File: src/rtl/t_using_jk_counter.sv
// Modulo-MOD loadable up/down counter whose state bits are JK flip-flops
// wired as T cells (J = K = T), with terminal-count, wrap and load-error flags.
module t_using_jk_counter #(
  parameter int WIDTH = 4,
  parameter int MOD   = 10
) (
  input  logic             clk,
  input  logic             rst,
  input  logic             en,
  input  logic             up,
  input  logic             load,
  input  logic [WIDTH-1:0] din,
  output logic [WIDTH-1:0] Q,
  output logic [WIDTH-1:0] Qb,
  output logic             tc,
  output logic             wrap,
  output logic             load_err
);

  localparam logic [WIDTH-1:0] LAST  = WIDTH'(MOD - 1);
  localparam logic [WIDTH-1:0] ONE   = WIDTH'(1);
  localparam logic [WIDTH:0]   MOD_X = (WIDTH+1)'(MOD);

  logic [WIDTH-1:0] q_p1;
  logic [WIDTH-1:0] next_p0;
  logic [WIDTH-1:0] t_p0;
  logic [WIDTH-1:0] j_p0;
  logic [WIDTH-1:0] k_p0;
  logic             wrap_p0;
  logic             err_p0;
  logic             wrap_p1;
  logic             err_p1;

  function automatic logic jk_cell(input logic q, input logic j, input logic k);
    case ({j, k})
      2'b00:   return q;
      2'b01:   return 1'b0;
      2'b10:   return 1'b1;
      default: return ~q;
    endcase
  endfunction

  // Stage p0: choose the next count, then derive per-bit toggle requests
  always_comb begin
    next_p0 = q_p1;
    wrap_p0 = 1'b0;
    err_p0  = 1'b0;
    if (load) begin
      if ({1'b0, din} < MOD_X) begin
        next_p0 = din;
      end else begin
        next_p0 = LAST;
        err_p0  = 1'b1;
      end
    end else if (en) begin
      if (up) begin
        // >= also steers a forced out-of-range state back to zero
        if (q_p1 >= LAST) begin
          next_p0 = '0;
          wrap_p0 = 1'b1;
        end else begin
          next_p0 = q_p1 + ONE;
        end
      end else begin
        if (q_p1 == '0) begin
          next_p0 = LAST;
          wrap_p0 = 1'b1;
        end else begin
          next_p0 = q_p1 - ONE;
        end
      end
    end
  end

  assign t_p0 = q_p1 ^ next_p0;
  assign j_p0 = t_p0;
  assign k_p0 = t_p0;

  // Stage p1: JK cells hold the count; flags register alongside
  always_ff @(posedge clk or negedge rst) begin
    if (!rst) begin
      q_p1    <= '0;
      wrap_p1 <= 1'b0;
      err_p1  <= 1'b0;
    end else begin
      for (int i = 0; i < WIDTH; i++) begin
        q_p1[i] <= jk_cell(q_p1[i], j_p0[i], k_p0[i]);
      end
      wrap_p1 <= wrap_p0;
      err_p1  <= err_p0;
    end
  end

  assign Q        = q_p1;
  assign Qb       = ~q_p1;
  assign wrap     = wrap_p1;
  assign load_err = err_p1;
  assign tc       = en & ~load & ((up & (q_p1 == LAST)) | (~up & (q_p1 == '0)));

endmodule
File: config.mk
export PLATFORM = ihp-sg13g2
export DESIGN_NAME = t_using_jk_counter
export DESIGN_NICKNAME = d
export VERILOG_FILES = /design/src/rtl/t_using_jk_counter.sv
export SDC_FILE = /design/constraint.sdc
export NUM_CORES = 1
export LEC_CHECK = 0
export ABC_AREA = 1
export ABC_CLOCK_PERIOD_IN_PS = 1000
export BUFFER_PORTS_ARGS = -buffer_cell sg13g2_buf_4
export CAP_MARGIN = 20
export CORE_AREA = 30 30 93 96
export DETAILED_ROUTE_END_ITERATION = 12
export DIE_AREA = 0 0 123 126
export PLACE_DENSITY = 0.45
export SETUP_SLACK_MARGIN = 0.2
export SYNTH_ARGS = -nofsm -noshare
export SYNTH_HDL_FRONTEND = slang
export SYNTH_SLANG_ARGS = --single-unit
export TNS_END_PERCENT = 100
File: constraint.sdc
create_clock -name clk -period 1 [get_ports clk]
set_input_delay 0.15 -clock clk [delete_from_list [all_inputs] [get_ports clk]]
set_output_delay 0.15 -clock clk [all_outputs]
set_load 0.01 [all_outputs]
==> out/results.txt, run 1 <==
CP startpoint kind: flop
Iteration-0 DRC count of the detailed router: 59
CP Capture Type: output pin
CP Capture Point: tc
DRC: 0
CP Data Required Time: 0.85 ns
Fin crit period: 0.992 ns
Most area-consuming cells after synthesis: dfrbpq_1 39%, nand2_1 16%, a21oi_1 12%
Area leader, netlist: dfrbpq_1
Global-route wire length before repair: 3660 um
Initial antenna violation count: 0
Hold buffers post-CTS: 0
Synth cell types: 13
Routed wl Metal4: 68 um
CORE AREA: 4010 um2
Seq/Total Area, Yosys: 0.393
CTS Buffer Depth: 2
ANT nets after route: 0
Hpwl dp: 1820 um
Max IR drop VDD: 2.93 mV
# placed instances: 84
I/O Buffers: 19
Period utilisation layout: 0.992
Final setup violation count: 0
Diodes inserted: 0
Vias in the first global route: 554
Die area: 15500 um2
Remaining Overflow, GRT: 0
Worst EP arrival: 0.84 ns
# Taps: 0
CTS tree: built
Drt pass-1 iters: 4
Vias: 526
WL Metal3: 1010 um
Reg2reg start: Q[2]
Yosys warning total: 1
Routed len/inst: 23.1 um
Capturing point of the worst reg2reg path: Q[3]
RSZ-0062 raised after global routing: yes
Routed WL: 2380 um
Leak: 180 nW
FF+latch count, synth: 6
Post-route setup slack: 0.00835 ns
Synth Net Count: 72
Final count of pins violating max slew: 0
Area growth syn-to-layout: 66.0%
Crit path largest cell delay: 0.19 ns
Worst R2R Path Depth: 12
Worst min path class: input pin to async pin
GRT Overall Usage: 0.0216
Max-Cap Viols: 0
Relative slew slack: 0.953
Mapped cell area: 748 um2
CTS H-tree depth: 1
Slew @ Worst Pin: 0.118 ns
Worst Skew: 0.000143 ns
CP Cell Sequence: nor2_2, nand2_2, nand2_2, nand3_1, a21oi_1, buf_4
Cell Rows: 17
Total CTS buffers: 3
Ratio of routed vias to standard cells: 5.11
Worst path most repeated cell: nand2_2
Post-synthesis cell count: 63
Crit path max fanout: 2
Clock slew at reported path FFs: 0.04 ns
CP max-delay cell: dfrbpq_2
Cell Pwr Density: 587 nW/um2
Final #Nets: 114
Die Y: 126 um
Max-fanout violation count: 0
Pre-CTS WS: 0.0846 ns
Skew-Pair Late Insertion Delay: 0.14 ns
Root buf cell: buf_2
Syn_area_per_cell: 11.9 um2
Outcome: finished, final reports clean
Sink Count: 6
Pin count of the biggest net entering global routing: 7
Die W: 123 um
Share of cells above drive strength 1: 0.456
Fmax: 1.01 GHz
Starting Density: 0.186
Crit path launch: Q[2]
Fin cells: 103
Final Hold Fails: 0
Share of the synthesized area in the top cell type: 0.393
I/O pin cnt: 20
Routability cong.: 0.513
Setup CP Type: flop to output pin
R2R setup slack: 0.02 ns
WL Metal2: 1290 um
## cells in the mapped netlist
| cell | count |
|---|---|
| nand2_1 | 16 |
| a21oi_1 | 10 |
| inv_1 | 9 |
| nor2_1 | 8 |
| dfrbpq_1 | 6 |
| nand3_1 | 4 |
| o21ai_1 | 4 |
| a21oi_2 | 1 |
| inv_2 | 1 |
| nand4_1 | 1 |
| nor2_2 | 1 |
| nor2b_1 | 1 |
| xnor2_1 | 1 |
## logic make-up (layout without fill, tap and decap cells)
kind of cell | Yosys count | count (layout) | synth area share
compound gates | 15 | 15 | 0.189
xor+xnor | 1 | 1 | 0.0194
buf+inv | 10 | 50 | 0.0752
flops | 6 | 6 | 0.393
simple gates | 31 | 31 | 0.323
## worst min-delay path by stage
stage,slack (ns),cells after the start,to
after floorplan,0.25,0,Q[0]
after global placement,0.35,3,Q[3]
after detailed placement,0.35,3,load_err
after CTS,0.20,3,load_err
after global routing,0.20,3,load_err
final,0.21,1,Q[2]
## worst max-delay path: cells and delay by family, from the launching register on
family / cells / cell delay (ns)
buf+inv: 1 / 0.11
simple gates: 4 / 0.30
compound gates: 1 / 0.10
flops: 1 / 0.19
## cells in the final DEF, fill, tap and decap left out, drive strengths merged
cell,count
nand4,1
buf,40
nor2b,1
nand3,4
inv,10
nor2,9
o21ai,4
a21oi,11
xnor2,1
dfrbpq,6
nand2,16
## power by group
part | total, mW | switching, mW | internal [mW]
Clock | 0.107 | 0.0479 | 0.0587
Combinational | 0.256 | 0.130 | 0.126
Sequential | 0.366 | 0.00955 | 0.356
## flip-flops by register name, summed over array words and instances, names as in the netlist
name,flops
Q,4
wrap,1
load_err,1
## final cells by class
class                      count  area, um2
clock buffer                   3       27.2
fill                         282       2770
inverter                      10       63.5
multi-input combinational     47        430
sequential                     6        301
timing repair buffer          37        419
## stage by stage
step	setup TNS [ns]	cell area (um2)	total power [mW]	hold WS (ns)	util
2_1_floorplan	0	748	0.454	0.247	-
3_3_place_gp	0	1040	0.569	0.350	0.259
3_5_place_dp	0	1040	0.565	0.352	0.259
4_1_cts	0	1190	0.712	0.201	0.297
5_1_grt	-0.158	1240	0.770	0.204	0.310
6_report	0	1240	0.729	0.207	0.310
## metal layers
| layer | up-vias | global-route usage | part of all wire |
|---|---|---|---|
| Metal1 | 286 | - | - |
| Metal2 | 228 | 0.0580 | 0.54 |
| Metal3 | 12 | 0.0320 | 0.43 |
| Metal4 | 0 | 0 | 0.029 |
| Metal5 | - | 0 | 0 |
## timing repair
action                                  CTS  global route
endpoints found under the setup margin    5             7
resized for setup                        11             9
setup buffers                            13             3
pin swaps                                 8             7
Note: power is estimated with default switching activity, not from simulation.
==> inputs of run 2 (changes only) <==
--- a/config.mk
+++ b/config.mk
@@ -9,9 +9,9 @@
 export ABC_CLOCK_PERIOD_IN_PS = 1000
 export BUFFER_PORTS_ARGS = -buffer_cell sg13g2_buf_4
 export CAP_MARGIN = 20
-export CORE_AREA = 30 30 93 96
+export CORE_AREA = 24 24 87 90
 export DETAILED_ROUTE_END_ITERATION = 12
-export DIE_AREA = 0 0 123 126
+export DIE_AREA = 0 0 111 114
 export PLACE_DENSITY = 0.45
 export SETUP_SLACK_MARGIN = 0.2
 export SYNTH_ARGS = -nofsm -noshare
==> run 2 against run 1 <==
Against the previous run: maximum frequency grew 2.0%; via count shrank 0.38%; critical path depth grew 4; setup slack gained 0.019 ns; routed wire length shrank 3.8%; register-to-register slack is essentially flat; cell count grew 0.97%; largest power group unchanged; highest routed layer unchanged.
==> out/results.txt, run 2 (same netlist as run 1, synthesis figures left out) <==
Outcome: finished, final reports clean
Crit path max fanout: 3 (+1)
Die Y: 114 um (-9.5%)
Period utilisation layout: 0.972 (-0.0194)
Final core utilization: 0.327 (+0.0178)
Routed len/inst: 22.0 um (-4.7%)
Vias: 524 (-0.38%)
WL Metal2: 1150 um (-11%)
Fmax: 1.03 GHz (+2.0%)
Cell Pwr Density: 580 nW/um2 (-1.2%)
I/O pin cnt: 20 (unchanged)
Worst path most repeated cell: buf_1
Placement Cell Area: 1040 um2 (unchanged)
Fin cells: 104 (+0.97%)
CP max-delay cell: dfrbpq_2
CTS tree: built
CP startpoint kind: flop
Diodes inserted: 0 (unchanged)
CP Data Required Time: 1.02 ns (+0.17 ns)
Clock slew at reported path FFs: 0.04 ns (about the same)
Fin crit period: 0.972 ns (-0.0194 ns)
Pin count of the biggest net entering global routing: 7 (unchanged)
WL Metal3: 1090 um (+7.7%)
Drt pass-1 iters: 4 (unchanged)
Final Hold Fails: 0 (unchanged)
Crit path largest cell delay: 0.19 ns (about the same)
RSZ-0062 raised after global routing: yes
Slew @ Worst Pin: 0.123 ns (+0.00579 ns)
Global-route wire length before repair: 3540 um (-3.5%)
Max-fanout violation count: 0 (unchanged)
Hold buffers post-CTS: 0 (unchanged)
Ratio of routed vias to standard cells: 5.04 (-1.3%)
Leak: 164 nW (-8.7%)
Max reg flops: 4 (unchanged)
Share of cells above drive strength 1: 0.385 (-0.0717)
# Taps: 0 (unchanged)
Worst Skew: 0.00139 ns (+0.00125 ns)
Final Instance Area: 1240 um2 (+0.29%)
Final #Nets: 115 (+0.88%)
Post-route setup slack: 0.0278 ns (+0.0194 ns)
Max-Cap Viols: 0 (unchanged)
Sink Count: 6 (unchanged)
Iteration-0 DRC count of the detailed router: 52 (-12%)
I/O Buffers: 19 (unchanged)
Starting Density: 0.197 (+0.0101)
Remaining Overflow, GRT: 0 (unchanged)
Clock power share: 0.149 (+0.002)
Initial antenna violation count: 0 (unchanged)
CTS Buffer Depth: 2 (unchanged)
Final setup TNS: 0 ns (unchanged)
Area growth syn-to-layout: 66.5%
Die W: 111 um (-9.8%)
Max IR drop VDD: 5.85 mV (+100%)
Logic pwr share: 0.346 (-0.005)
DRC: 0 (unchanged)
Worst min path class: input pin to async pin
Hpwl dp: 1750 um (-3.7%)
Final setup violation count: 0 (unchanged)
Final count of pins violating max slew: 0 (unchanged)
Int Power: 0.538 mW (-0.47%)
Worst R2R Path Depth: 10 (-2)
Psw: 0.184 mW (-2.3%)
Die area: 12700 um2 (-18%)
Relative slew slack: 0.951 (-0.00231)
Routed wl Metal4: 44 um (-35%)
Worst EP arrival: 1.00 ns (+0.16 ns)
Commonest non-fill, non-tap cell in the layout: buf_4
GRT Overall Usage: 0.0270 (+0.00539)
Most frequent cells in the layout: 19 x buf_4, 15 x buf_1, 13 x nand2_1, 9 x a21oi_1, 8 x inv_1
Total CTS buffers: 3 (unchanged)
CTS H-tree depth: 1 (unchanged)
CORE AREA: 3800 um2 (-5.2%)
Vias in the first global route: 546 (-1.4%)
Sequential power share: 0.505 (+0.003)
Routability cong.: 0.510 (-0.53%)
Pre-CTS WS: 0.0935 ns (+0.00887 ns)
Root buf cell: buf_2
CP Capture Type: flop
# placed instances: 84 (unchanged)
Setup CP Type: flop to flop
Skew-Pair Late Insertion Delay: 0.14 ns (about the same)
Routed WL: 2290 um (-3.8%)
CP Cell Sequence: nor2_2, nand2_2, nand2_2, nand3_1, buf_1, buf_1, buf_1, buf_1, buf_1, nor2_2
Sw frac: 0.254 (-0.00363)
Cell Rows: 16 (-1)
ANT nets after route: 0 (unchanged)
==> run 2: final timing paths <==
path / start / end / slack, ns
setup / recovery: Q[2] / wrap / 0.03
hold / removal: rst / Q[1] / 0.21
setup reg to reg: Q[2] / wrap / 0.03
hold reg to reg: Q[0] / Q[0] / 0.43
max in group asynchronous: rst / Q[2] / 0.77
min in group clk: din[3] / Q[3] / 0.21
==> run 2: critical path, delay by kind of cell, from the launching register on <==
family	cells	cell delay (ns)
buffers and inverters	5	0.35
and+or+nand+nor	5	0.31
DFF	1	0.19
==> run 2: power groups by stage <==
stage	Clock [mW]	Combinational (mW)	Sequential, mW
3_5_place_dp	0	0.199	0.366
2_1_floorplan	0	0.0820	0.372
4_1_cts	0.113	0.225	0.364
3_3_place_gp	0	0.203	0.366
6_report	0.107	0.250	0.364
5_1_grt	0.118	0.283	0.365
==> run 2: repair_timing <==
action / CTS / global route
setup endpoints to repair: 5 / 6
resized for setup: 8 / 7
pin swaps: 3 / 6
setup buffers: 12 / 5
==> run 2: cell type report <==
class	count	area, um2
multi-input combinational	47	425
clock buffer	3	27.2
inverter	10	58.1
sequential	6	299
fill	277	2560
timing repair buffer	38	435
==> run 2: per-stage QoR <==
step           hold WS [ns]  total power, mW
3_3_place_gp          0.353            0.569
6_report              0.210            0.722
5_1_grt               0.209            0.766
3_5_place_dp          0.347            0.565
2_1_floorplan         0.247            0.454
4_1_cts               0.200            0.701
==> run 2: metal layers <==
metal / global-route usage / vias to the layer above / part of all wire
Metal1: - / 289 / -
Metal3: 0.0443 / 7 / 0.48
Metal2: 0.0667 / 228 / 0.50
Metal4: 0 / 0 / 0.019
Metal5: 0 / - / 0
==> inputs of run 3 (changes only) <==
--- a/config.mk
+++ b/config.mk
@@ -6,13 +6,13 @@
 export NUM_CORES = 1
 export LEC_CHECK = 0
 export ABC_AREA = 1
-export ABC_CLOCK_PERIOD_IN_PS = 1000
+export ABC_CLOCK_PERIOD_IN_PS = 840
 export BUFFER_PORTS_ARGS = -buffer_cell sg13g2_buf_4
 export CAP_MARGIN = 20
 export CORE_AREA = 24 24 87 90
 export DETAILED_ROUTE_END_ITERATION = 12
 export DIE_AREA = 0 0 111 114
-export PLACE_DENSITY = 0.45
+export PLACE_DENSITY = 0.46
 export SETUP_SLACK_MARGIN = 0.2
 export SYNTH_ARGS = -nofsm -noshare
 export SYNTH_HDL_FRONTEND = slang
==> constraint.sdc (replaced) <==
create_clock -name clk -period 0.84 [get_ports clk]
set_input_delay 0.126 -clock clk [delete_from_list [all_inputs] [get_ports clk]]
set_output_delay 0.126 -clock clk [all_outputs]
set_load 0.01 [all_outputs]
==> run 3 against run 2 <==
Against the previous run: the run now ends with setup timing unresolved; cell area increased by 13%; flip-flop and latch count is the same; first-iteration DRC count fell by 46%; via count up 7.4%; combinational power grew 51%; setup slack worse by 0.13 ns; clock-buffer cell count is 1 higher; sequential share of layout area decreased by 2.6 points; die area did not move.
==> out/results.txt, run 3 (same netlist as run 1, synthesis figures left out) <==
Outcome: complete, but fails checks
Failing checks: setup timing
Diodes inserted: 0 (unchanged)
Die Y: 114 um (unchanged)
Hold path cells: 3
CP Cell Sequence: nor2_2, nand2_2, nand2_2, nand3_1, a21oi_2, buf_8
Fin cells: 112 (+7.7%)
Global-route wire length before repair: 3680 um (+4.1%)
Hold EP: Q[3]
# Taps: 0 (unchanged)
Max-fanout violation count: 0 (unchanged)
Fin crit period: 0.944 ns
Slew @ Worst Pin: 0.129 ns (+0.00563 ns)
Drt pass-1 iters: 4 (unchanged)
WL Metal3: 1100 um (+0.64%)
Share of cells above drive strength 1: 0.482 (+0.0975)
Ratio of routed vias to standard cells: 5.03 (-0.23%)
Hold path startpoint: din[3]
Power Total: 0.970 mW (+34%)
Pin count of the biggest net entering global routing: 7 (unchanged)
CP Capture Type: output pin
WL Metal2: 1300 um (+13%)
Routed len/inst: 21.6 um (-1.7%)
Root buf cell: buf_2
I/O pin cnt: 20 (unchanged)
CP Data Required Time: 0.71 ns (-0.31 ns)
Routed WL: 2420 um (+5.8%)
CTS H-tree depth: 1 (unchanged)
Cell Rows: 16 (unchanged)
CORE AREA: 3800 um2 (unchanged)
Capturing point of the worst reg2reg path: Q[3]
ANT nets after route: 0 (unchanged)
Hpwl dp: 1800 um (+2.6%)
Worst EP arrival: 0.82 ns (-0.18 ns)
CTS Buffer Depth: 2 (unchanged)
Worst hold slack: 0.171 ns (-0.0387 ns)
Final Hold Fails: 0 (unchanged)
Remaining Overflow, GRT: 0 (unchanged)
Sw frac: 0.270 (+0.0158)
Leak: 159 nW (-3.2%)
DRC: 0 (unchanged)
Worst min path class: input pin to flop
Worst path most repeated cell: nand2_2
Post-route setup slack: -0.104 ns (-0.132 ns)
Final count of pins violating max slew: 0 (unchanged)
Placement Cell Area: 1120 um2 (+8.0%)
Crit path largest cell delay: 0.20 ns (about the same)
Psw: 0.262 mW (+43%)
Fillers: 264 (-4.7%)
Skew-Pair Late Insertion Delay: 0.15 ns (about the same)
Routed wl Metal4: 17 um (-61%)
Fmax: 1.06 GHz
I/O Buffers: 19 (unchanged)
Cell Pwr Density: 691 nW/um2 (+19%)
Vias: 563 (+7.4%)
Vias in the first global route: 591 (+8.2%)
Crit path launch: Q[2]
Area growth syn-to-layout: 87.9%
Clock slew at reported path FFs: 0.04 ns (about the same)
Hold buffers post-CTS: 0 (unchanged)
Die area: 12700 um2 (unchanged)
Relative slew slack: 0.949 (-0.00225)
Total CTS buffers: 3 (unchanged)
Clock power share: 0.161 (+0.012)
Starting Density: 0.197 (unchanged)
Max reg flops: 4 (unchanged)
CTS tree: built
Int Power: 0.708 mW (+32%)
Logic pwr share: 0.389 (+0.043)
Initial antenna violation count: 0 (unchanged)
Period utilisation layout: 1.12
Iteration-0 DRC count of the detailed router: 28 (-46%)
Final Instance Area: 1400 um2 (+13%)
Max-Cap Viols: 0 (unchanged)
Most frequent cells in the layout: 19 x buf_1, 17 x buf_4, 9 x nand2_2, 8 x a21oi_1, 8 x buf_2
GRT Overall Usage: 0.0272 (+0.000164)
Crit path max fanout: 3 (unchanged)
Sequential power share: 0.451 (-0.054)
R2R setup slack: -0.10 ns (-0.13 ns)
# placed instances: 91 (+8.3%)
Sink Count: 6 (unchanged)
Setup CP Type: flop to output pin
Routability cong.: 0.510 (about the same)
Reg2reg start: Q[2]
Final setup violation count: 5 (+5)
CP startpoint kind: flop
Max IR drop VDD: 1.49 mV (-75%)
Commonest non-fill, non-tap cell in the layout: buf_1
Die W: 111 um (unchanged)
Worst Skew: 0.00110 ns (-0.000297 ns)
Worst R2R Path Depth: 12 (+2)
CP max-delay cell: dfrbpq_2
RSZ-0062 raised after global routing: yes
Final #Nets: 122 (+6.1%)
run 3: cell types whose count changed in the layout (fill, tap and decap cells not counted), sizes merged:
cell | previous run | this run
buf | 41 | 49
run 3: final cells by class:
type | count | area, um2 | share of cell area
clock buffers | 4 | 34.5 | 0.0245
flip-flops and latches | 6 | 301 | 0.214
inverters | 10 | 76.2 | 0.0543
multi-input cells | 47 | 452 | 0.322
repair buffers | 45 | 541 | 0.385
run 3: worst max path at each step:
stage | slack (ns) | endpoint
after floorplan | 0.12 | Q[3]
after global placement | 0.03 | tc
after detailed placement | 0.007 | tc
after CTS | -0.1 | tc
after global routing | -0.16 | tc
final | -0.10 | tc
run 3: worst max-delay path: cells and delay by family, from the launching register on:
family	cells	cell delay, ns
AND/OR/NAND/NOR	4	0.28
flip-flops	1	0.20
AO/OA/AOI/OAI	1	0.10
buffers and inverters	1	0.09
run 3: metrics by stage:
step                      worst slack, ns  utilization  TNS, ns
final                              -0.104        0.369   -0.308
after global routing               -0.155        0.369   -0.580
after floorplan                     0.118            -        0
after detailed placement          0.00734        0.295        0
after CTS                         -0.0962        0.353   -0.238
after global placement             0.0280        0.295        0
run 3: layer usage:
layer / global-route usage / part of all wire
Metal5: 0 / 0
Metal4: 0 / 0.0070
Metal3: 0.0458 / 0.45
Metal2: 0.0656 / 0.54
run 3: repair_timing:
action | in CTS | in global routing
hold endpoints to repair | 0 | 0
resized for setup | 11 | 14
setup endpoints to repair | 12 | 14
pin swaps | 7 | 5
setup buffers | 15 | 2
run 3: power by group through the flow:
stage               combinational [mW]  clock [mW]  sequential (mW)
floorplan                        0.105           0            0.454
CTS                              0.336       0.157            0.438
finish                           0.377       0.156            0.437
global route                     0.412       0.171            0.438
global placement                 0.262           0            0.448
detailed placement               0.256           0            0.448
